The PDK used here is IHP SG13G2 with a modified .lib file: the timing, capacitance and power values were changed, while the .lef, .gds and wire RC files are unchanged. All results below are for the modified .lib, and differ from what the original PDK gives.

<file path="config.mk">
export PLATFORM = ihp-sg13g2
export DESIGN_NAME = cordic_seq_sincos
export DESIGN_NICKNAME = d
export VERILOG_FILES = /design/src/rtl/cordic_seq_sincos.sv
export SDC_FILE = /design/constraint.sdc
export NUM_CORES = 1
export LEC_CHECK = 0
export BUFFER_PORTS_ARGS = -buffer_cell sg13g2_buf_2
export CORE_AREA = 20 20 280 257
export DETAILED_ROUTE_END_ITERATION = 16
export DIE_AREA = 0 0 300 277
export LIB_FILES = /design/modified/sg13g2_stdcell_typ_1p20V_25C.lib
export PLACE_DENSITY = 0.74
export SLEW_MARGIN = 25
export SYNTH_ARGS = -nofsm -noshare
export SYNTH_HDL_FRONTEND = slang
export SYNTH_SLANG_ARGS = --single-unit
</file>
<file path="constraint.sdc">
create_clock -name clk -period 11.1 [get_ports clk]
set_input_delay 1.665 -clock clk [delete_from_list [all_inputs] [get_ports clk]]
set_output_delay 1.665 -clock clk [all_outputs]
set_load 0.03 [all_outputs]
</file>
<file path="src/rtl/cordic_seq_sincos.sv">
// Iterative CORDIC rotator: one micro-rotation per clock, producing cos/sin of a Q2.WIDTH angle
// behind a valid/ready handshake, with the residual angle exposed for convergence checks.
module cordic_seq_sincos #(
    parameter int WIDTH = 24,
    parameter int ITERS = 24
) (
    input  logic             clk,
    input  logic             reset,
    input  logic             in_valid,
    output logic             in_ready,
    input  logic [WIDTH+1:0] angle,
    input  logic [4:0]       iters,
    output logic             out_valid,
    input  logic             out_ready,
    output logic [WIDTH+1:0] cos_out,
    output logic [WIDTH+1:0] sin_out,
    output logic [WIDTH+1:0] theta_res
);

    localparam int             D      = WIDTH + 2;
    localparam int             SHIFT  = 24 - WIDTH;
    localparam logic [25:0]    K_Q24  = 26'h09B74EE;
    localparam logic [D-1:0]   K_INIT = D'(K_Q24 >> SHIFT);
    localparam logic [4:0]     MAX_N  = 5'(ITERS);

    typedef enum logic [1:0] {IDLE, RUN, DONE} state_t;

    // atan(2^-i) in Q2.24; from i=8 on the cubic term is below half an LSB.
    function automatic logic [25:0] atan_q24(input logic [4:0] idx);
        logic [25:0] r;
        case (idx)
            5'd0:    r = 26'h0C90FDB;
            5'd1:    r = 26'h076B19C;
            5'd2:    r = 26'h03EB6EC;
            5'd3:    r = 26'h01FD5BB;
            5'd4:    r = 26'h00FFAAE;
            5'd5:    r = 26'h007FF55;
            5'd6:    r = 26'h003FFEB;
            5'd7:    r = 26'h001FFFD;
            default: r = (idx <= 5'd24) ? (26'd1 << (5'd24 - idx)) : '0;
        endcase
        return r;
    endfunction

    state_t                state_q, state_d;
    logic signed [D-1:0]   x_q, x_d, y_q, y_d, z_q, z_d;
    logic signed [D-1:0]   x_rot, y_rot, z_rot, atan_i;
    logic [4:0]            i_q, i_d, n_q, n_d, n_req;
    logic [D-1:0]          cos_q, cos_d, sin_q, sin_d, res_q, res_d;

    always_comb begin
        atan_i = $signed(D'(atan_q24(i_q) >> SHIFT));
        if (!z_q[D-1]) begin
            x_rot = x_q - (y_q >>> i_q);
            y_rot = y_q + (x_q >>> i_q);
            z_rot = z_q - atan_i;
        end else begin
            x_rot = x_q + (y_q >>> i_q);
            y_rot = y_q - (x_q >>> i_q);
            z_rot = z_q + atan_i;
        end
        n_req = (iters == 5'd0 || iters > MAX_N) ? MAX_N : iters;

        state_d = state_q;
        x_d     = x_q;
        y_d     = y_q;
        z_d     = z_q;
        i_d     = i_q;
        n_d     = n_q;
        cos_d   = cos_q;
        sin_d   = sin_q;
        res_d   = res_q;

        case (state_q)
            IDLE: begin
                if (in_valid) begin
                    x_d     = $signed(K_INIT);
                    y_d     = '0;
                    z_d     = $signed(angle);
                    i_d     = '0;
                    n_d     = n_req;
                    state_d = RUN;
                end
            end
            RUN: begin
                x_d = x_rot;
                y_d = y_rot;
                z_d = z_rot;
                i_d = i_q + 5'd1;
                if (i_q == n_q - 5'd1) begin
                    cos_d   = x_rot;
                    sin_d   = y_rot;
                    res_d   = z_rot;
                    state_d = DONE;
                end
            end
            DONE: begin
                if (out_ready) begin
                    state_d = IDLE;
                end
            end
            default: state_d = IDLE;
        endcase
    end

    always_ff @(posedge clk) begin
        if (reset) begin
            state_q <= IDLE;
            x_q     <= '0;
            y_q     <= '0;
            z_q     <= '0;
            i_q     <= '0;
            n_q     <= '0;
            cos_q   <= '0;
            sin_q   <= '0;
            res_q   <= '0;
        end else begin
            state_q <= state_d;
            x_q     <= x_d;
            y_q     <= y_d;
            z_q     <= z_d;
            i_q     <= i_d;
            n_q     <= n_d;
            cos_q   <= cos_d;
            sin_q   <= sin_d;
            res_q   <= res_d;
        end
    end

    assign in_ready  = (state_q == IDLE);
    assign out_valid = (state_q == DONE);
    assign cos_out   = cos_q;
    assign sin_out   = sin_q;
    assign theta_res = res_q;

endmodule

</file>
<file path="ihp-sg13g2_excerpts/config.mk">
# Excerpt of ihp-sg13g2/config.mk
# A value set with ?= is a default, which the design's own settings replace.
export DONT_USE_CELLS += \
sg13g2_lgcp_1 \
sg13g2_sighold \
sg13g2_slgcp_1 \
sg13g2_dfrbp_2
export IO_PLACER_V ?= Metal2
export IO_PLACER_H ?= Metal3
export MIN_ROUTING_LAYER    ?= Metal2
export MAX_ROUTING_LAYER    ?= Metal5
</file>
<file path="ihp-sg13g2_excerpts/tech.lef">
# Excerpt of ihp-sg13g2/lef/sg13g2_tech.lef
LAYER Metal2
  TYPE ROUTING ;
  DIRECTION VERTICAL ;
  PITCH 0.48 ;
  WIDTH 0.20 ;
END Metal2
LAYER Metal3
  TYPE ROUTING ;
  DIRECTION HORIZONTAL ;
  PITCH 0.42 ;
  WIDTH 0.20 ;
END Metal3
LAYER Metal4
  TYPE ROUTING ;
  DIRECTION VERTICAL ;
  PITCH 0.48 ;
  WIDTH 0.20 ;
END Metal4
LAYER Metal5
  TYPE ROUTING ;
  DIRECTION HORIZONTAL ;
  PITCH 0.42 ;
  WIDTH 0.20 ;
END Metal5
# Excerpt of ihp-sg13g2/lef/sg13g2_stdcell.lef
SITE CoreSite
  CLASS CORE ;
  SIZE 0.48 BY 3.78 ;
END CoreSite
</file>
<file path="ihp-sg13g2_excerpts/setRC.tcl">
# Excerpt of ihp-sg13g2/setRC.tcl
# Resistance in kohm and capacitance in pF, per um of wire. Final timing uses extracted values instead.
set_layer_rc -layer Metal2 -resistance 2.53519E-03 -capacitance 1.69121E-04
set_layer_rc -layer Metal3 -resistance 1.54329E-03 -capacitance 1.82832E-04
set_layer_rc -layer Metal4 -resistance 6.31424E-04 -capacitance 1.66454E-04
set_layer_rc -layer Metal5 -resistance 6.84051E-04 -capacitance 8.57431E-05
set_wire_rc -signal -resistance 2.07259E-03 -capacitance 1.73072E-04
set_wire_rc -clock -resistance 2.48603E-03 -capacitance 1.44812E-04
</file>
<file path="ihp-sg13g2_excerpts/modified/cells.lib">
/* Modified .lib (not the original IHP SG13G2 values) */
/* Excerpt of the modified library that the flow read. It holds, for a selection of cell families,
   the type with the most instances after synthesis of the first run. It also covers part of the
   worst setup path after layout of the first run. Delay tables are given for some arcs of that
   path, cut to the rows and columns near its slews and loads. Of an arc's conditions, only those
   that set its delay on the path are kept. The other tables are samples, cut to their first index
   points. Everything else is left out. */
/* /design/modified/sg13g2_stdcell_typ_1p20V_25C.lib (modified) */
library (sg13g2_stdcell_typ_1p20V_25C) {
  delay_model : table_lookup;
  capacitive_load_unit (1,pf);
  leakage_power_unit : "1pW";
  time_unit : "1ns";
  voltage_unit : "1V";
  nom_voltage : 1.2;
  power_lut_template (POWER_7x7ds1) {
    variable_1 : input_transition_time;
    variable_2 : total_output_net_capacitance;
  }
  lu_table_template (TIMING_DELAY_7x7ds1) {
    variable_1 : input_net_transition;
    variable_2 : total_output_net_capacitance;
  }
  power_lut_template (passive_POWER_7x1ds1) {
    variable_1 : input_transition_time;
  }
  cell (sg13g2_a21oi_1) {
    area : 9.072;
    cell_leakage_power : 54.949;
    pin (Y) {
      direction : "output";
      function : "!((A1*A2)+B1)";
      internal_power () {
        related_pin : "B1";
        rise_power (POWER_7x7ds1) {
          index_1 ("0.0186, 0.0966, 0.174");
          index_2 ("0.001, 0.0234");
          values ( \
            "0.00136696, 0.0016397", \
            "0.00133073, 0.00148801", \
            "0.0014246, 0.00144134" \
          );
        }
      }
    }
    pin (A1) {
      direction : "input";
      capacitance : 0.00358656;
      rise_capacitance : 0.00355324;
      fall_capacitance : 0.00361988;
    }
    pin (A2) {
      direction : "input";
      capacitance : 0.00362889;
      rise_capacitance : 0.00368403;
      fall_capacitance : 0.00357376;
    }
    pin (B1) {
      direction : "input";
      capacitance : 0.00342517;
      rise_capacitance : 0.00350907;
      fall_capacitance : 0.00334127;
    }
  }
  cell (sg13g2_a221oi_1) {
    area : 14.5152;
    pin (Y) {
      direction : "output";
      function : "!((A1*A2)+(B1*B2)+C1)";
      timing () {
        related_pin : "A2";
        timing_sense : negative_unate;
        timing_type : combinational;
        when : "(A1 * B1 * !B2 * !C1)";
        cell_rise (TIMING_DELAY_7x7ds1) {
          index_1 ("0.0186, 0.0966");
          index_2 ("0.001, 0.0234, 0.039");
          values ( \
            "0.104386, 0.280086, 0.400848", \
            "0.131021, 0.307827, 0.428771" \
          );
        }
      }
    }
    pin (A1) {
      direction : "input";
      capacitance : 0.00353019;
      rise_capacitance : 0.00350009;
      fall_capacitance : 0.0035603;
    }
    pin (A2) {
      direction : "input";
      capacitance : 0.00357294;
      rise_capacitance : 0.0036304;
      fall_capacitance : 0.00351549;
    }
    pin (B1) {
      direction : "input";
      capacitance : 0.00348019;
      rise_capacitance : 0.00347029;
      fall_capacitance : 0.00349009;
    }
    pin (B2) {
      direction : "input";
      capacitance : 0.0035945;
      rise_capacitance : 0.00367145;
      fall_capacitance : 0.00351757;
    }
    pin (C1) {
      direction : "input";
      capacitance : 0.00339852;
      rise_capacitance : 0.00349071;
      fall_capacitance : 0.00330633;
    }
  }
  cell (sg13g2_and2_1) {
    area : 9.072;
    cell_leakage_power : 118.345;
    pin (X) {
      direction : "output";
      function : "(A*B)";
    }
    pin (A) {
      direction : "input";
      capacitance : 0.00333075;
      rise_capacitance : 0.00333312;
      fall_capacitance : 0.00332837;
    }
    pin (B) {
      direction : "input";
      capacitance : 0.00332232;
      rise_capacitance : 0.00339224;
      fall_capacitance : 0.00325239;
    }
  }
  cell (sg13g2_and4_2) {
    area : 16.3296;
    pin (X) {
      direction : "output";
      function : "(A*B*C*D)";
      timing () {
        related_pin : "A";
        timing_sense : positive_unate;
        timing_type : combinational;
        cell_fall (TIMING_DELAY_7x7ds1) {
          index_1 ("0.0966, 0.174, 0.3294");
          index_2 ("0.001, 0.0468, 0.078");
          values ( \
            "0.156896, 0.247671, 0.296027", \
            "0.194117, 0.288259, 0.336873", \
            "0.248711, 0.349697, 0.398488" \
          );
        }
      }
    }
    pin (A) {
      direction : "input";
      capacitance : 0.00310951;
      rise_capacitance : 0.00309808;
      fall_capacitance : 0.00312094;
    }
    pin (B) {
      direction : "input";
      capacitance : 0.00326528;
      rise_capacitance : 0.00331655;
      fall_capacitance : 0.00321402;
    }
    pin (C) {
      direction : "input";
      capacitance : 0.00326241;
      rise_capacitance : 0.00332581;
      fall_capacitance : 0.00319901;
    }
    pin (D) {
      direction : "input";
      capacitance : 0.0032712;
      rise_capacitance : 0.00334693;
      fall_capacitance : 0.00319547;
    }
  }
  cell (sg13g2_buf_1) {
    area : 7.2576;
    cell_leakage_power : 59.5712;
    pin (X) {
      direction : "output";
      function : "A";
      timing () {
        related_pin : "A";
        timing_sense : positive_unate;
        timing_type : combinational;
        cell_rise (TIMING_DELAY_7x7ds1) {
          index_1 ("0.174, 0.3294, 0.6408, 1.263");
          index_2 ("0.001, 0.0234, 0.039, 0.0648, 0.108");
          values ( \
            "0.15672, 0.257876, 0.323658, 0.432281, 0.613743", \
            "0.200691, 0.306083, 0.371741, 0.479873, 0.661122", \
            "0.259805, 0.376002, 0.441097, 0.549092, 0.729667", \
            "0.339389, 0.47591, 0.540887, 0.64802, 0.828839" \
          );
        }
      }
    }
    pin (A) {
      direction : "input";
      capacitance : 0.00226339;
      rise_capacitance : 0.00229273;
      fall_capacitance : 0.00223405;
    }
  }
  cell (sg13g2_dfrbpq_1) {
    area : 48.9888;
    cell_leakage_power : 239.943;
    pin (Q) {
      direction : "output";
      function : "IQ";
      timing () {
        related_pin : "CLK";
        timing_sense : non_unate;
        timing_type : rising_edge;
        cell_rise (TIMING_DELAY_7x7ds1) {
          index_1 ("0.0186, 0.0966, 0.174");
          index_2 ("0.001, 0.0234, 0.039, 0.0648");
          values ( \
            "0.243847, 0.345627, 0.4132, 0.525318", \
            "0.302457, 0.405135, 0.472889, 0.584448", \
            "0.342501, 0.44499, 0.512727, 0.624268" \
          );
        }
      }
    }
    pin (CLK) {
      direction : "input";
      capacitance : 0.00387755;
      rise_capacitance : 0.00415709;
      fall_capacitance : 0.00355142;
      internal_power () {
        rise_power (passive_POWER_7x1ds1) {
          index_1 ("0.0186, 0.0966");
          values ( \
            "0.00784323, 0.00756895" \
          );
        }
      }
    }
    pin (D) {
      direction : "input";
      capacitance : 0.00198747;
      rise_capacitance : 0.00197334;
      fall_capacitance : 0.00200161;
    }
    pin (RESET_B) {
      direction : "input";
      capacitance : 0.00712132;
      rise_capacitance : 0.00713523;
      fall_capacitance : 0.00710973;
    }
    ff (IQ,IQN) {
      clear : "RESET_B'";
      clocked_on : "CLK";
      next_state : "D";
    }
  }
  cell (sg13g2_inv_1) {
    area : 5.4432;
    cell_leakage_power : 30.8716;
    pin (Y) {
      direction : "output";
      function : "!(A)";
      timing () {
        related_pin : "A";
        timing_sense : negative_unate;
        timing_type : combinational;
        cell_rise (TIMING_DELAY_7x7ds1) {
          index_1 ("0.0186, 0.0966");
          index_2 ("0.001, 0.0234, 0.039");
          values ( \
            "0.0205647, 0.0848969, 0.128137", \
            "0.0398334, 0.127379, 0.172342" \
          );
        }
      }
    }
    pin (A) {
      direction : "input";
      capacitance : 0.00283878;
      rise_capacitance : 0.00289001;
      fall_capacitance : 0.00278755;
    }
  }
  cell (sg13g2_mux2_1) {
    area : 18.144;
    cell_leakage_power : 157.657;
    pin (X) {
      direction : "output";
      function : "(!S*A0)+(S*A1)";
    }
    pin (A0) {
      direction : "input";
      capacitance : 0.00400399;
      rise_capacitance : 0.00406513;
      fall_capacitance : 0.00394284;
    }
    pin (A1) {
      direction : "input";
      capacitance : 0.00415384;
      rise_capacitance : 0.00421474;
      fall_capacitance : 0.00409294;
    }
    pin (S) {
      direction : "input";
      capacitance : 0.00727245;
      rise_capacitance : 0.00733909;
      fall_capacitance : 0.0072058;
    }
  }
  cell (sg13g2_mux4_1) {
    area : 38.1024;
    pin (X) {
      direction : "output";
      function : "(A0*(!S0*!S1))+(A1*(S0*!S1))+(A2*(!S0*S1))+(A3*(S0*S1))";
      timing () {
        related_pin : "S1";
        timing_sense : negative_unate;
        timing_type : combinational;
        when : "(A0 * !A2 * !S0)";
        cell_fall (TIMING_DELAY_7x7ds1) {
          index_1 ("0.3294, 0.6408");
          index_2 ("0.001, 0.0234");
          values ( \
            "0.162534, 0.228248", \
            "0.19829, 0.263872" \
          );
        }
      }
    }
    pin (A0) {
      direction : "input";
      capacitance : 0.00400666;
      rise_capacitance : 0.00406927;
      fall_capacitance : 0.00394404;
    }
    pin (A1) {
      direction : "input";
      capacitance : 0.00397403;
      rise_capacitance : 0.00403279;
      fall_capacitance : 0.00391527;
    }
    pin (A2) {
      direction : "input";
      capacitance : 0.00400471;
      rise_capacitance : 0.00406483;
      fall_capacitance : 0.00394459;
    }
    pin (A3) {
      direction : "input";
      capacitance : 0.00409365;
      rise_capacitance : 0.00415208;
      fall_capacitance : 0.0040352;
    }
    pin (S0) {
      direction : "input";
      capacitance : 0.0118782;
      rise_capacitance : 0.0141562;
      fall_capacitance : 0.00960034;
    }
    pin (S1) {
      direction : "input";
      capacitance : 0.00722599;
      rise_capacitance : 0.00730555;
      fall_capacitance : 0.00714643;
    }
  }
  cell (sg13g2_nand2_1) {
    area : 7.2576;
    cell_leakage_power : 38.1854;
    pin (Y) {
      direction : "output";
      function : "!(A*B)";
    }
    pin (A) {
      direction : "input";
      capacitance : 0.00294365;
      rise_capacitance : 0.00298619;
      fall_capacitance : 0.0029011;
    }
    pin (B) {
      direction : "input";
      capacitance : 0.00303768;
      rise_capacitance : 0.00315795;
      fall_capacitance : 0.0029174;
    }
  }
  cell (sg13g2_nand4_1) {
    area : 10.8864;
    pin (Y) {
      direction : "output";
      function : "!(A*B*C*D)";
      timing () {
        related_pin : "B";
        timing_sense : negative_unate;
        timing_type : combinational;
        cell_fall (TIMING_DELAY_7x7ds1) {
          index_1 ("0.174, 0.3294, 0.6408");
          index_2 ("0.0234, 0.039, 0.0648");
          values ( \
            "0.264856, 0.370118, 0.542643", \
            "0.311804, 0.42146, 0.59598", \
            "0.389717, 0.512283, 0.698123" \
          );
        }
      }
    }
    pin (A) {
      direction : "input";
      capacitance : 0.00292845;
      rise_capacitance : 0.00296052;
      fall_capacitance : 0.00289637;
    }
    pin (B) {
      direction : "input";
      capacitance : 0.00307055;
      rise_capacitance : 0.00316912;
      fall_capacitance : 0.00297196;
    }
    pin (C) {
      direction : "input";
      capacitance : 0.00308965;
      rise_capacitance : 0.00320119;
      fall_capacitance : 0.00297811;
    }
    pin (D) {
      direction : "input";
      capacitance : 0.00305933;
      rise_capacitance : 0.0031837;
      fall_capacitance : 0.00293497;
    }
  }
  cell (sg13g2_nor2_1) {
    area : 7.2576;
    cell_leakage_power : 45.6079;
    pin (Y) {
      direction : "output";
      function : "!(A+B)";
      internal_power () {
        related_pin : "B";
        rise_power (POWER_7x7ds1) {
          index_1 ("0.0186, 0.0966");
          index_2 ("0.001, 0.0234");
          values ( \
            "0.00234026, 0.00277798", \
            "0.00225287, 0.00251261" \
          );
        }
      }
    }
    pin (A) {
      direction : "input";
      capacitance : 0.00294946;
      rise_capacitance : 0.00292181;
      fall_capacitance : 0.0029771;
    }
    pin (B) {
      direction : "input";
      capacitance : 0.00283149;
      rise_capacitance : 0.00290299;
      fall_capacitance : 0.00275998;
    }
  }
  cell (sg13g2_nor3_1) {
    area : 9.072;
    pin (Y) {
      direction : "output";
      function : "!(A+B+C)";
      timing () {
        related_pin : "C";
        timing_sense : negative_unate;
        timing_type : combinational;
        cell_rise (TIMING_DELAY_7x7ds1) {
          index_1 ("0.0186, 0.0966, 0.174");
          index_2 ("0.001, 0.0234, 0.039");
          values ( \
            "0.049473, 0.230313, 0.353265", \
            "0.0719352, 0.256788, 0.380223", \
            "0.0867579, 0.284082, 0.407236" \
          );
        }
      }
    }
    pin (A) {
      direction : "input";
      capacitance : 0.00292065;
      rise_capacitance : 0.00288103;
      fall_capacitance : 0.00296027;
    }
    pin (B) {
      direction : "input";
      capacitance : 0.00293159;
      rise_capacitance : 0.00292227;
      fall_capacitance : 0.00294092;
    }
    pin (C) {
      direction : "input";
      capacitance : 0.0028118;
      rise_capacitance : 0.00288689;
      fall_capacitance : 0.0027367;
    }
  }
  cell (sg13g2_o21ai_1) {
    area : 9.072;
    cell_leakage_power : 69.652;
    pin (Y) {
      direction : "output";
      function : "!((A1+A2)*B1)";
      timing () {
        related_pin : "A1";
        timing_sense : negative_unate;
        timing_type : combinational;
        cell_rise (TIMING_DELAY_7x7ds1) {
          index_1 ("0.0186, 0.0966, 0.174");
          index_2 ("0.001, 0.0234, 0.039");
          values ( \
            "0.0741941, 0.248226, 0.367392", \
            "0.105837, 0.284196, 0.403676", \
            "0.126411, 0.314979, 0.434897" \
          );
        }
      }
    }
    pin (A1) {
      direction : "input";
      capacitance : 0.00360756;
      rise_capacitance : 0.00370667;
      fall_capacitance : 0.00350844;
    }
    pin (A2) {
      direction : "input";
      capacitance : 0.00357444;
      rise_capacitance : 0.00377447;
      fall_capacitance : 0.00337442;
    }
    pin (B1) {
      direction : "input";
      capacitance : 0.0034343;
      rise_capacitance : 0.00353059;
      fall_capacitance : 0.00333801;
    }
  }
  cell (sg13g2_or2_1) {
    area : 9.072;
    cell_leakage_power : 52.8517;
    pin (X) {
      direction : "output";
      function : "(A+B)";
      timing () {
        related_pin : "A";
        timing_sense : positive_unate;
        timing_type : combinational;
        cell_rise (TIMING_DELAY_7x7ds1) {
          index_1 ("0.0186, 0.0966, 0.174");
          index_2 ("0.001, 0.0234");
          values ( \
            "0.0738404, 0.160267", \
            "0.122525, 0.209637", \
            "0.153921, 0.242172" \
          );
        }
      }
    }
    pin (A) {
      direction : "input";
      capacitance : 0.00254281;
      rise_capacitance : 0.00253308;
      fall_capacitance : 0.00255254;
    }
    pin (B) {
      direction : "input";
      capacitance : 0.00236603;
      rise_capacitance : 0.00241943;
      fall_capacitance : 0.00231263;
    }
  }
  cell (sg13g2_tiehi) {
    area : 7.2576;
    cell_leakage_power : 27.8717;
    pin (L_HI) {
      direction : "output";
      function : "1";
    }
  }
  cell (sg13g2_xnor2_1) {
    area : 14.5152;
    cell_leakage_power : 105.174;
    pin (Y) {
      direction : "output";
      function : "!(A^B)";
    }
    pin (A) {
      direction : "input";
      capacitance : 0.00685858;
      rise_capacitance : 0.00689908;
      fall_capacitance : 0.00681809;
    }
    pin (B) {
      direction : "input";
      capacitance : 0.00620774;
      rise_capacitance : 0.00623372;
      fall_capacitance : 0.00618175;
    }
  }
  cell (sg13g2_xor2_1) {
    area : 14.5152;
    pin (X) {
      direction : "output";
      function : "(A^B)";
      timing () {
        related_pin : "B";
        timing_sense : non_unate;
        timing_type : combinational;
        cell_rise (TIMING_DELAY_7x7ds1) {
          index_1 ("0.0966, 0.174");
          index_2 ("0.0234, 0.039");
          values ( \
            "0.290652, 0.412999", \
            "0.327297, 0.451161" \
          );
        }
      }
    }
    pin (A) {
      direction : "input";
      capacitance : 0.00700923;
      rise_capacitance : 0.00709265;
      fall_capacitance : 0.00692579;
    }
    pin (B) {
      direction : "input";
      capacitance : 0.00626544;
      rise_capacitance : 0.00636446;
      fall_capacitance : 0.00616643;
    }
  }
}
</file>
(results with the modified .lib)
# Use of the excerpt's cells after synthesis of the first run
[synth_cell_usage]
columns = ["cell_type", "n", "total_area_um2"]
rows = [
  ["nor2_1", 335, 2431.3],
  ["nand2_1", 220, 1596.7],
  ["a21oi_1", 216, 1959.6],
  ["o21ai_1", 197, 1787.2],
  ["buf_1", 175, 1270.1],
  ["dfrbpq_1", 168, 8230.1],
  ["xnor2_1", 121, 1756.3],
  ["nor3_1", 98, 889.1],
  ["mux2_1", 92, 1669.2],
  ["inv_1", 65, 353.8],
  ["xor2_1", 58, 841.9],
  ["and2_1", 54, 489.9],
  ["mux4_1", 50, 1905.1],
  ["a221oi_1", 46, 667.7],
  ["or2_1", 33, 299.4],
  ["nand4_1", 30, 326.6],
  ["and4_2", 2, 32.7],
  ["tiehi", 1, 7.3],
  ["other types (26)", 524, 6467.2],
  ["total", 2485, 32981.0],
]

# Cell delays on the worst setup path of the routed design of the first run
# Extracted parasitics: loads include the wires, and delays are computed at the effective capacitance, not at the whole load.
[layout_path_start]
kind = "flip-flop to flip-flop"
launch_clk_at_ns = 0.6134
[layout_arcs]
columns = ["cell_type", "arc", "edge_in_out", "wire_delay_in_ns", "input_transition_ns", "load_pF", "arc_delay_ns", "t_out_ns"]
rows = [
  ["dfrbpq_1", "CLK to Q", "rise to rise", 0.0000, 0.0487, 0.0294, 0.3945, 1.0079],
  ["buf_1", "A to X", "rise to rise", 0.0002, 0.1948, 0.0271, 0.2799, 1.2880],
  ["buf_1", "A to X", "rise to rise", 0.0002, 0.1771, 0.0556, 0.3937, 1.6819],
  ["buf_1", "A to X", "rise to rise", 0.0019, 0.3489, 0.0590, 0.4591, 2.1429],
  ["buf_1", "A to X", "rise to rise", 0.0005, 0.3700, 0.0663, 0.4947, 2.6381],
  ["buf_1", "A to X", "rise to rise", 0.0007, 0.4140, 0.0685, 0.5136, 3.1524],
  ["mux4_1", "S1 to X", "rise to fall", 0.0008, 0.4274, 0.0228, 0.2374, 3.3906],
  ["mux2_2", "A0 to X", "fall to fall", 0.0005, 0.0892, 0.0219, 0.1576, 3.5486],
  ["o21ai_1", "A2 to Y", "fall to rise", 0.0003, 0.0567, 0.0126, 0.1730, 3.7219],
  ["nand2_2", "A to Y", "rise to fall", 0.0002, 0.1994, 0.0243, 0.1192, 3.8413],
  ["a221oi_1", "C1 to Y", "fall to rise", 0.0001, 0.0996, 0.0313, 0.2808, 4.1221],
  ["nand4_1", "B to Y", "rise to fall", 0.0006, 0.3878, 0.0447, 0.4768, 4.5995],
  ["[... 4 more ...]", "n/a", "n/a", "n/a", "n/a", "n/a", "n/a", "n/a"],
  ["and4_2", "A to X", "fall to fall", 0.0001, 0.1227, 0.0259, 0.2190, 5.7969],
  ["a221oi_1", "A2 to Y", "fall to rise", 0.0008, 0.0786, 0.0077, 0.1774, 5.9751],
  ["nor3_1", "B to Y", "rise to fall", 0.0001, 0.1420, 0.0081, 0.0809, 6.0562],
  ["o21ai_1", "A1 to Y", "fall to rise", 0.0000, 0.0804, 0.0137, 0.1996, 6.2558],
  ["nor3_2", "B to Y", "rise to fall", 0.0001, 0.1848, 0.0194, 0.0972, 6.3531],
  ["nor2_1", "A to Y", "fall to rise", 0.0003, 0.0637, 0.0180, 0.1424, 6.4957],
  ["a21o_1", "A2 to X", "rise to rise", 0.0001, 0.1468, 0.0047, 0.1279, 6.6238],
  ["o21ai_1", "B1 to Y", "rise to fall", 0.0000, 0.0390, 0.0089, 0.0789, 6.7027],
  ["xor2_1", "B to X", "fall to rise", 0.0001, 0.1269, 0.0370, 0.4114, 7.1142],
  ["xnor2_1", "B to Y", "rise to rise", 0.0015, 0.4588, 0.0094, 0.2868, 7.4025],
  ["nor2_1", "B to Y", "rise to fall", 0.0001, 0.2282, 0.0035, 0.0649, 7.4676],
  ["nor3_1", "C to Y", "fall to rise", 0.0000, 0.0472, 0.0026, 0.0708, 7.5384],
]
[layout_path_end]
t_arrival_ns = 7.5384
required_time_ns = 11.5180
slack_ns = 3.9796

(results with the modified .lib)
==> results of run 1 <==
==> layer usage <==
metal / wire length (um) / vias up
Metal3: 37400 / 989
Metal5: 815 / -
Metal4: 5540 / 62
Metal2: 37200 / 8624
Metal1: - / 9078
==> worst reg2reg max path, stage by stage (launching register included) <==
cell and delay [ps]:
dfrbpq_1 390, buf_1 280, buf_1 390, buf_1 460, buf_1 500, buf_1 510, mux4_1 240, mux2_2 160
o21ai_1 170, nand2_2 120, a221oi_1 280, nand4_1 480, o21ai_1 240, xnor2_1 390, and2_1 230, nand4_1 120
and4_2 220, a221oi_1 180, nor3_1 80, o21ai_1 200, nor3_2 100, nor2_1 140, a21o_1 130, o21ai_1 80
xor2_1 410, xnor2_1 290, nor2_1 70, nor3_1 70
==> stage by stage <==
stage               instance area [um2]  power [mW]
floorplan                         34200        1.90
global placement                  33600        2.11
detailed placement                33600        2.16
CTS                               35200        2.95
global route                      35200        3.14
finish                            35200        2.98
==> flip-flops by register name, indices dropped and copies added (netlist names) <==
name       cells
z_q           26
n_q            5
theta_res     26
x_q           26
y_q           26
sin_out       26
state_q        2
i_q            5
cos_out       26
==> cells in the mapped netlist (23+ instances only) <==
master / count
nor2b_1: 34
mux4_1: 50
nand3_1: 60
a21oi_1: 216
a21o_1: 55
inv_1: 65
or2_1: 33
dfrbpq_1: 168
xnor2_1: 121
o21ai_1: 197
buf_2: 66
or3_1: 23
nor3_1: 98
a221oi_1: 46
nor2_1: 335
nand2b_1: 45
xor2_1: 58
buf_1: 175
buf_4: 36
nand4_1: 30
nand2_1: 220
buf_8: 26
mux2_1: 92
and2_1: 54
a22oi_1: 78
==> cells by family after synthesis <==
kind of cell | share of synthesized area
and+or+nand+nor | 0.264
other | 0.000220
DFF | 0.250
AOI/OAI and AO/OA | 0.183
xor gates and xnor gates | 0.0788
buffers and inverters | 0.115
muxes | 0.109
==> final timing paths <==
kind / startpoint / endpoint / cells after the start
setup reg to reg: i_q[2] / cos_out[23] / 27
hold reg to reg: sin_out[15] / sin_out[15] / 2
setup / recovery: i_q[2] / cos_out[23] / 27
hold / removal: sin_out[15] / sin_out[15] / 2
==> report_power, final <==
group,switching [mW],internal [mW]
sequential,0.0779,0.638
clock,0.246,0.531
combinational,0.950,0.532
total,1.27,1.70
==> final cells by class <==
type,count,area share
repair buffers,359,0.0799
inverters,69,0.0109
clock buffers,57,0.0460
flip-flops and latches,168,0.234
multi-input cells,1935,0.595
tie cells,168,0.0346
==> flow_summary.toml, run 1 <==
[run_status]
status = "finished with violations"
violations = "fanout limit"

[route]
via_per_inst = 6.80
vias = 18753
wirelength_mm = 81.0
drc = 0
antenna_left = 0
drt_pass1_iterations = 5
avgRoutedWirePerCell_um = 29.4
drtIter0Drc = 1577

[timing]
hold_viol_final = 0
fin_skew_ps = 19.7
max_clock_freq_mhz = 140
worst_slack_ps = 3980
tightest_slew_ps = 869
maxSlewViolCount = 0
relSlewSlack = 0.653
drv_fanout = 1
setup-violations-final = 0
finalCritPeriodShare = 0.641
period_needed_ps = 7120
hold_ws_ps = 411
rsz0062_at_grt = "false"
fin_tns_setup_ps = 0

[clocking]
cts_root_buf = "buf_8"
holdBufCountCts = 0
htree_levels = 5
clk_latency_ps = 630
cts_tree = "done"
cts_setup_buffers = 0
cts.path.max_buffers = 3
clk_pin_slew_ps = 50
cts_num_sinks = 168
cts_resized = 0
numCtsBuffers = 49

[placed_design]
pre_cts_slack_ps = 4260
place.gp.congestion = 0.547
hpwlAfterDp_mm = 65.2
place_inst = 2699
numPortBuffers = 114

[finish]
fillers = 3362
final_cell_mix = "335 x nor2_1, 244 x buf_1, 220 x nand2_1"
post-route-util = 0.588
regArea_um2 = 8230
multi_input_area_um2 = 21000
insertedDiodeCount = 0
layoutNonFillerInstCount = 2756
mostFrequentLayoutCell = "nor2_1"
fin_nets = 2785
syn2layout_area_growth_pct = 6.77
final_layout_size_suffix_gt1_frac = 0.0773

[critical_path]
crit_fanout = 8
crit_required_ps = 11520
regToRegSetupSlack_ps = 3980
crit_type = "reg -> reg"
slowest_stage = "buf_1"
arrival_ps = 7540
path_buf_inv = 5
cpLargestDelayFamily = "buffers and inverters"
worstSetupStartpointType = "flip-flop"
cpPeakStageDelay_ps = 510
critPathMostFrequentCell = "buf_1"
cp-end-kind = "flip-flop"

[logic_synthesis]
synth_area_leaders = "dfrbpq_1 25%, nor2_1 7.4%, a21oi_1 5.9%"
syn_inst = 2485
yosys.area.top_type = "dfrbpq_1"
avgSynthCellArea_um2 = 13.3
ys_warn_count = 1
synth_cell_types = 44
yosys.area.top_type_share = 0.250
synth-seq-cells = 168
synth-main-ff-cell = "dfrbpq_1"
ys_seq_area_frac = 0.250
netlist_area_um2 = 33000

[global_routing]
grt_max_degree = 17
overflow = 0
grtUsagemetal4 = 0.00618
grt_pass1_vias = 18159
use_metal2 = 0.290
use_metal3 = 0.208
antenna_found_initial = 0
gr-max-usage-layer = "Metal2"
grt_usage = 0.125
grt_pass1_wl_mm = 124

[floorplanning]
rows = 61
initial_core_util = 0.551
pin_count = 115
die_h_um = 277
die-area_um2 = 83100
n_tap_cell = 0
core_area_um2 = 59900
die_w_um = 300

[flow_run]
maxCapViolations = 0

[power_and_ir_drop]
pwr_density_cell_nw_per_um2 = 84.5
power_leakage_nw = 842
ir_drop_uv = 1950

[hold_path]
hp-class = "reg -> reg"
(Power assumes the default switching activity.)
==> inputs of run 2 (changes only) <==
--- a/config.mk
+++ b/config.mk
@@ -10,7 +10,7 @@
 export DETAILED_ROUTE_END_ITERATION = 16
 export DIE_AREA = 0 0 300 277
 export LIB_FILES = /design/modified/sg13g2_stdcell_typ_1p20V_25C.lib
-export PLACE_DENSITY = 0.74
+export PLACE_DENSITY = 0.77
 export SLEW_MARGIN = 25
 export SYNTH_ARGS = -nofsm -noshare
 export SYNTH_HDL_FRONTEND = slang
==> constraint.sdc (replaced) <==
create_clock -name clk -period 5.8 [get_ports clk]
set_input_delay 0.87 -clock clk [delete_from_list [all_inputs] [get_ports clk]]
set_output_delay 0.87 -clock clk [all_outputs]
set_load 0.03 [all_outputs]
(results with the modified .lib)
==> flow_summary.toml, run 2 (synthesis gave the netlist of run 1 again) <==
[power_and_ir_drop]
ir_drop_uv = 3700
power_leakage_nw = 836
internal-power_mw = 3.27
pwr_density_cell_nw_per_um2 = 161
power.total_mw = 5.73
pwr-share-comb = 0.498
swShare = 0.429
clockPowerShare = 0.260
switchingPower_mw = 2.46
power_frac_seq = 0.242

[route]
drtIter0Drc = 1649
drc = 0
antenna_left = 0
drt_pass1_iterations = 5
wl_metal2_mm = 36.8
via_per_inst = 6.80
wl_metal3_mm = 37.3
wirelength_mm = 80.5
vias = 18962
dr.max_layer_used = "Metal5"
wl_metal4_mm = 5.81
avgRoutedWirePerCell_um = 28.9

[global_routing]
grt_pass1_wl_mm = 122
antenna_found_initial = 0
grt_usage = 0.123
grt_pass1_vias = 17924
overflow = 0
grt_max_degree = 17

[timing]
relSlewSlack = 0.781
rsz0062_at_grt = "true"
maxSlewViolCount = 0
fin_skew_ps = 21.3
fin_tns_setup_ps = 0
hold_viol_final = 0
hold_ws_ps = 415
worst_slack_ps = 276
setup-violations-final = 0
finalCritPeriodShare = 0.952
max_clock_freq_mhz = 181
tightest_slew_ps = 550
drv_fanout = 1
period_needed_ps = 5520

[floorplanning]
die_h_um = 277
rows = 61
die_w_um = 300
die-area_um2 = 83100
core_area_um2 = 59900
initial_core_util = 0.551
n_tap_cell = 0
pin_count = 115

[run_status]
violations = "fanout limit"
status = "finished with violations"

[placed_design]
placed_cell_area_um2 = 33900
place.gp.congestion = 0.591
place_inst = 2730
numPortBuffers = 114
pre_cts_slack_ps = 427
hpwlAfterDp_mm = 65.0

[critical_path]
slowest_stage = "dfrbpq_1"
path_buf_inv = 3
worstSetupStartpointType = "flip-flop"
critPathMostFrequentCell = "o21ai_1"
cpLargestDelayFamily = "simple AND/OR/NAND/NOR gates"
crit_type = "reg -> reg"
crit_required_ps = 6210
crit_fanout = 8
cp-end-kind = "flip-flop"
cpPeakStageDelay_ps = 460
arrival_ps = 5930

[finish]
fillers = 3329
post-route-util = 0.593
insertedDiodeCount = 0
mostFrequentLayoutCell = "nor2_1"
fin_nets = 2819
layoutNonFillerInstCount = 2790
syn2layout_area_growth_pct = 7.68
final_cell_mix = "335 x nor2_1, 260 x buf_1, 220 x nand2_1"
final_area_um2 = 35500
final_layout_size_suffix_gt1_frac = 0.0828

[clocking]
cts_tree = "done"
cts_num_sinks = 168
cts_root_buf = "buf_8"
holdBufCountCts = 0
cts.path.max_buffers = 3
numCtsBuffers = 49
clk_pin_slew_ps = 60
clk_latency_ps = 630
htree_levels = 5

[flow_run]
maxCapViolations = 0

[hold_path]
hp-class = "reg -> reg"
run 2: cell count changes in the layout (fill, tap and decap cells not counted), sizes merged:
cell  before  now
buf      416  450
run 2: final cells by class:
type	instances	area, um2	share of cell area
Tie cell	168	1220	0.0343
Inverter	69	383	0.0108
Clock buffer	57	1620	0.0456
Sequential cell	168	8230	0.232
Timing Repair Buffer	393	3110	0.0877
Multi-Input combinational cell	1935	21000	0.590
run 2: layer usage:
| layer | up-vias | track usage |
|---|---|---|
| Metal1 | 9163 | - |
| Metal5 | - | 0.00207 |
| Metal2 | 8739 | 0.286 |
| Metal4 | 44 | 0.00561 |
| Metal3 | 1016 | 0.208 |
run 2: repair_timing:
action | 4_1_cts | 5_1_grt
resized for setup | 0 | 6
setup buffers | 0 | 3
setup endpoints to repair | 0 | 5
run 2: path summary, 6_finish.rpt:
kind / cells past startpoint / startpoint / end / slack, ps
hold reg to reg: 2 / theta_res[20] / theta_res[20] / 410
setup / recovery: 25 / i_q[1] / cos_out[21] / 280
setup reg to reg: 25 / i_q[1] / cos_out[21] / 280
hold / removal: 2 / theta_res[20] / theta_res[20] / 410
run 2: power groups by stage:
stage	Clock (mW)	Combinational [mW]	Sequential [mW]
after floorplan	0	2.38	1.26
after global placement	0	2.67	1.39
after detailed placement	0	2.75	1.40
after CTS	1.49	2.78	1.38
after global routing	1.55	3.08	1.40
final	1.49	2.85	1.39
run 2: worst min-delay path, cell delays in order (launching register included):
cell and delay [ps]:
dfrbpq_1 280, nand2_1 40, a21oi_1 40
==> inputs of run 3 (changes only) <==
--- a/config.mk
+++ b/config.mk
@@ -11,6 +11,7 @@
 export DIE_AREA = 0 0 300 277
 export LIB_FILES = /design/modified/sg13g2_stdcell_typ_1p20V_25C.lib
 export PLACE_DENSITY = 0.77
+export RECOVER_POWER = 100
 export SLEW_MARGIN = 25
 export SYNTH_ARGS = -nofsm -noshare
 export SYNTH_HDL_FRONTEND = slang
(results with the modified .lib)
==> flow_summary.toml, run 3 (synthesis gave the netlist of run 1 again) <==
[run_status]
status = "finished with violations"
violations = "fanout limit"

[clocking]
clk_latency_ps = 630
cts_num_sinks = 168
numCtsBuffers = 49
cts.path.max_buffers = 3
cts_tree = "done"
htree_levels = 5
clk_pin_slew_ps = 60
cts_root_buf = "buf_8"
holdBufCountCts = 0

[flow_run]
maxCapViolations = 0

[power_and_ir_drop]
ir_drop_uv = 3710
pwr_density_cell_nw_per_um2 = 162
power_leakage_nw = 834

[route]
drtIter0Drc = 1513
vias = 18903
wirelength_mm = 80.3
drt_pass1_iterations = 5
avgRoutedWirePerCell_um = 28.8
antenna_left = 0
via_per_inst = 6.78
drc = 0

[critical_path]
regToRegSetupSlack_ps = 250
cp-end-kind = "flip-flop"
crit_fanout = 8
crit_required_ps = 6210
arrival_ps = 5970
worstSetupStartpointType = "flip-flop"
crit_type = "reg -> reg"

[finish]
fin_nets = 2819
syn2layout_area_growth_pct = 7.23
post-route-util = 0.591
fillers = 3375
mostFrequentLayoutCell = "buf_1"
final_cell_mix = "339 x buf_1, 336 x nor2_1, 220 x nand2_1"
insertedDiodeCount = 0
final_layout_size_suffix_gt1_frac = 0.0538

[global_routing]
antenna_found_initial = 0
grt_max_degree = 17
grt_pass1_vias = 17924
grt_pass1_wl_mm = 122
overflow = 0
grt_usage = 0.123

[timing]
tightest_slew_ps = 516
hold_ws_ps = 411
setup-violations-final = 0
period_needed_ps = 5550
maxSlewViolCount = 0
relSlewSlack = 0.794
fin_skew_ps = 21.8
rsz0062_at_grt = "true"
hold_viol_final = 0
drv_fanout = 1
finalCritPeriodShare = 0.958
max_clock_freq_mhz = 180

[floorplanning]
die-area_um2 = 83100
rows = 61
core_area_um2 = 59900
die_h_um = 277
die_w_um = 300
initial_core_util = 0.551
pin_count = 115
n_tap_cell = 0

[placed_design]
hpwlAfterDp_mm = 65.0
numPortBuffers = 114
place.gp.congestion = 0.591

[hold_path]
hp-class = "reg -> reg"
run 3: cell count changes in the layout (fill, tap and decap cells not counted):
| cell | before | now |
|---|---|---|
| and3_1 | 19 | 20 |
| and3_2 | 3 | 2 |
| buf_1 | 260 | 339 |
| buf_2 | 131 | 52 |
| nor2_1 | 335 | 336 |
| nor2_2 | 6 | 5 |
run 3: path summary, 6_finish.rpt:
path                               startpoint            end  depth (start not counted)
worst min-delay path            theta_res[12]  theta_res[12]                          2
worst min register to register  theta_res[12]  theta_res[12]                          2
worst max-delay path                   i_q[1]  theta_res[22]                         23
worst max register to register         i_q[1]  theta_res[22]                         23
run 3: timing repair:
action	in CTS	in global routing
gates resized for setup	0	6
hold endpoints to repair	0	0
setup buffers	0	3
setup endpoints to repair	0	5
run 3: per-layer routing:
| metal | wire [um] | up-vias | GRT usage |
|---|---|---|---|
| Metal4 | 6060 | 56 | 0.00561 |
| Metal2 | 36300 | 8656 | 0.286 |
| Metal3 | 37100 | 1030 | 0.208 |
| Metal1 | - | 9161 | - |
| Metal5 | 801 | - | 0.00207 |
run 3: through the flow:
stage	TNS, ps	worst slack (ps)	std cells	area [um2]	total power, mW
floorplan	0	947	2652	34200	3.64
global placement	0	538	2730	33900	4.07
detailed placement	0	427	2730	33900	4.14
CTS	0	325	2787	35500	5.65
global route	-3.75	-3.75	2790	35400	6.03
finish	0	246	2790	35400	5.73
run 3: where the power goes:
part	switching [mW]	internal [mW]	total, mW
clock	0.472	1.02	1.49
sequential	0.167	1.22	1.39
combinational	1.82	1.03	2.85
run 3: final cells by class:
class	instances	area, um2	share of cell area
Timing Repair Buffer	393	2970	0.0840
Clock buffer	57	1620	0.0458
Multi-Input combinational cell	1935	20900	0.592
Inverter	69	383	0.0108
Sequential cell	168	8230	0.233
Tie cell	168	1220	0.0345
run 3: critical path, stage by stage, from the launching register on:
cell and delay [ps]:
dfrbpq_1 460, buf_2 320, buf_1 370, nor2_2 180
xnor2_1 190, a21oi_2 130, o21ai_1 230, o21ai_1 270
a221oi_1 130, or4_1 370, a22oi_1 120, and3_1 300
a221oi_1 120, or3_1 280, nand3_1 90, a221oi_1 140
nor4_1 180, nor3_2 110, a21oi_1 130, nor4_1 80
nor4_2 410, xor2_1 400, xnor2_1 220, a21oi_1 100
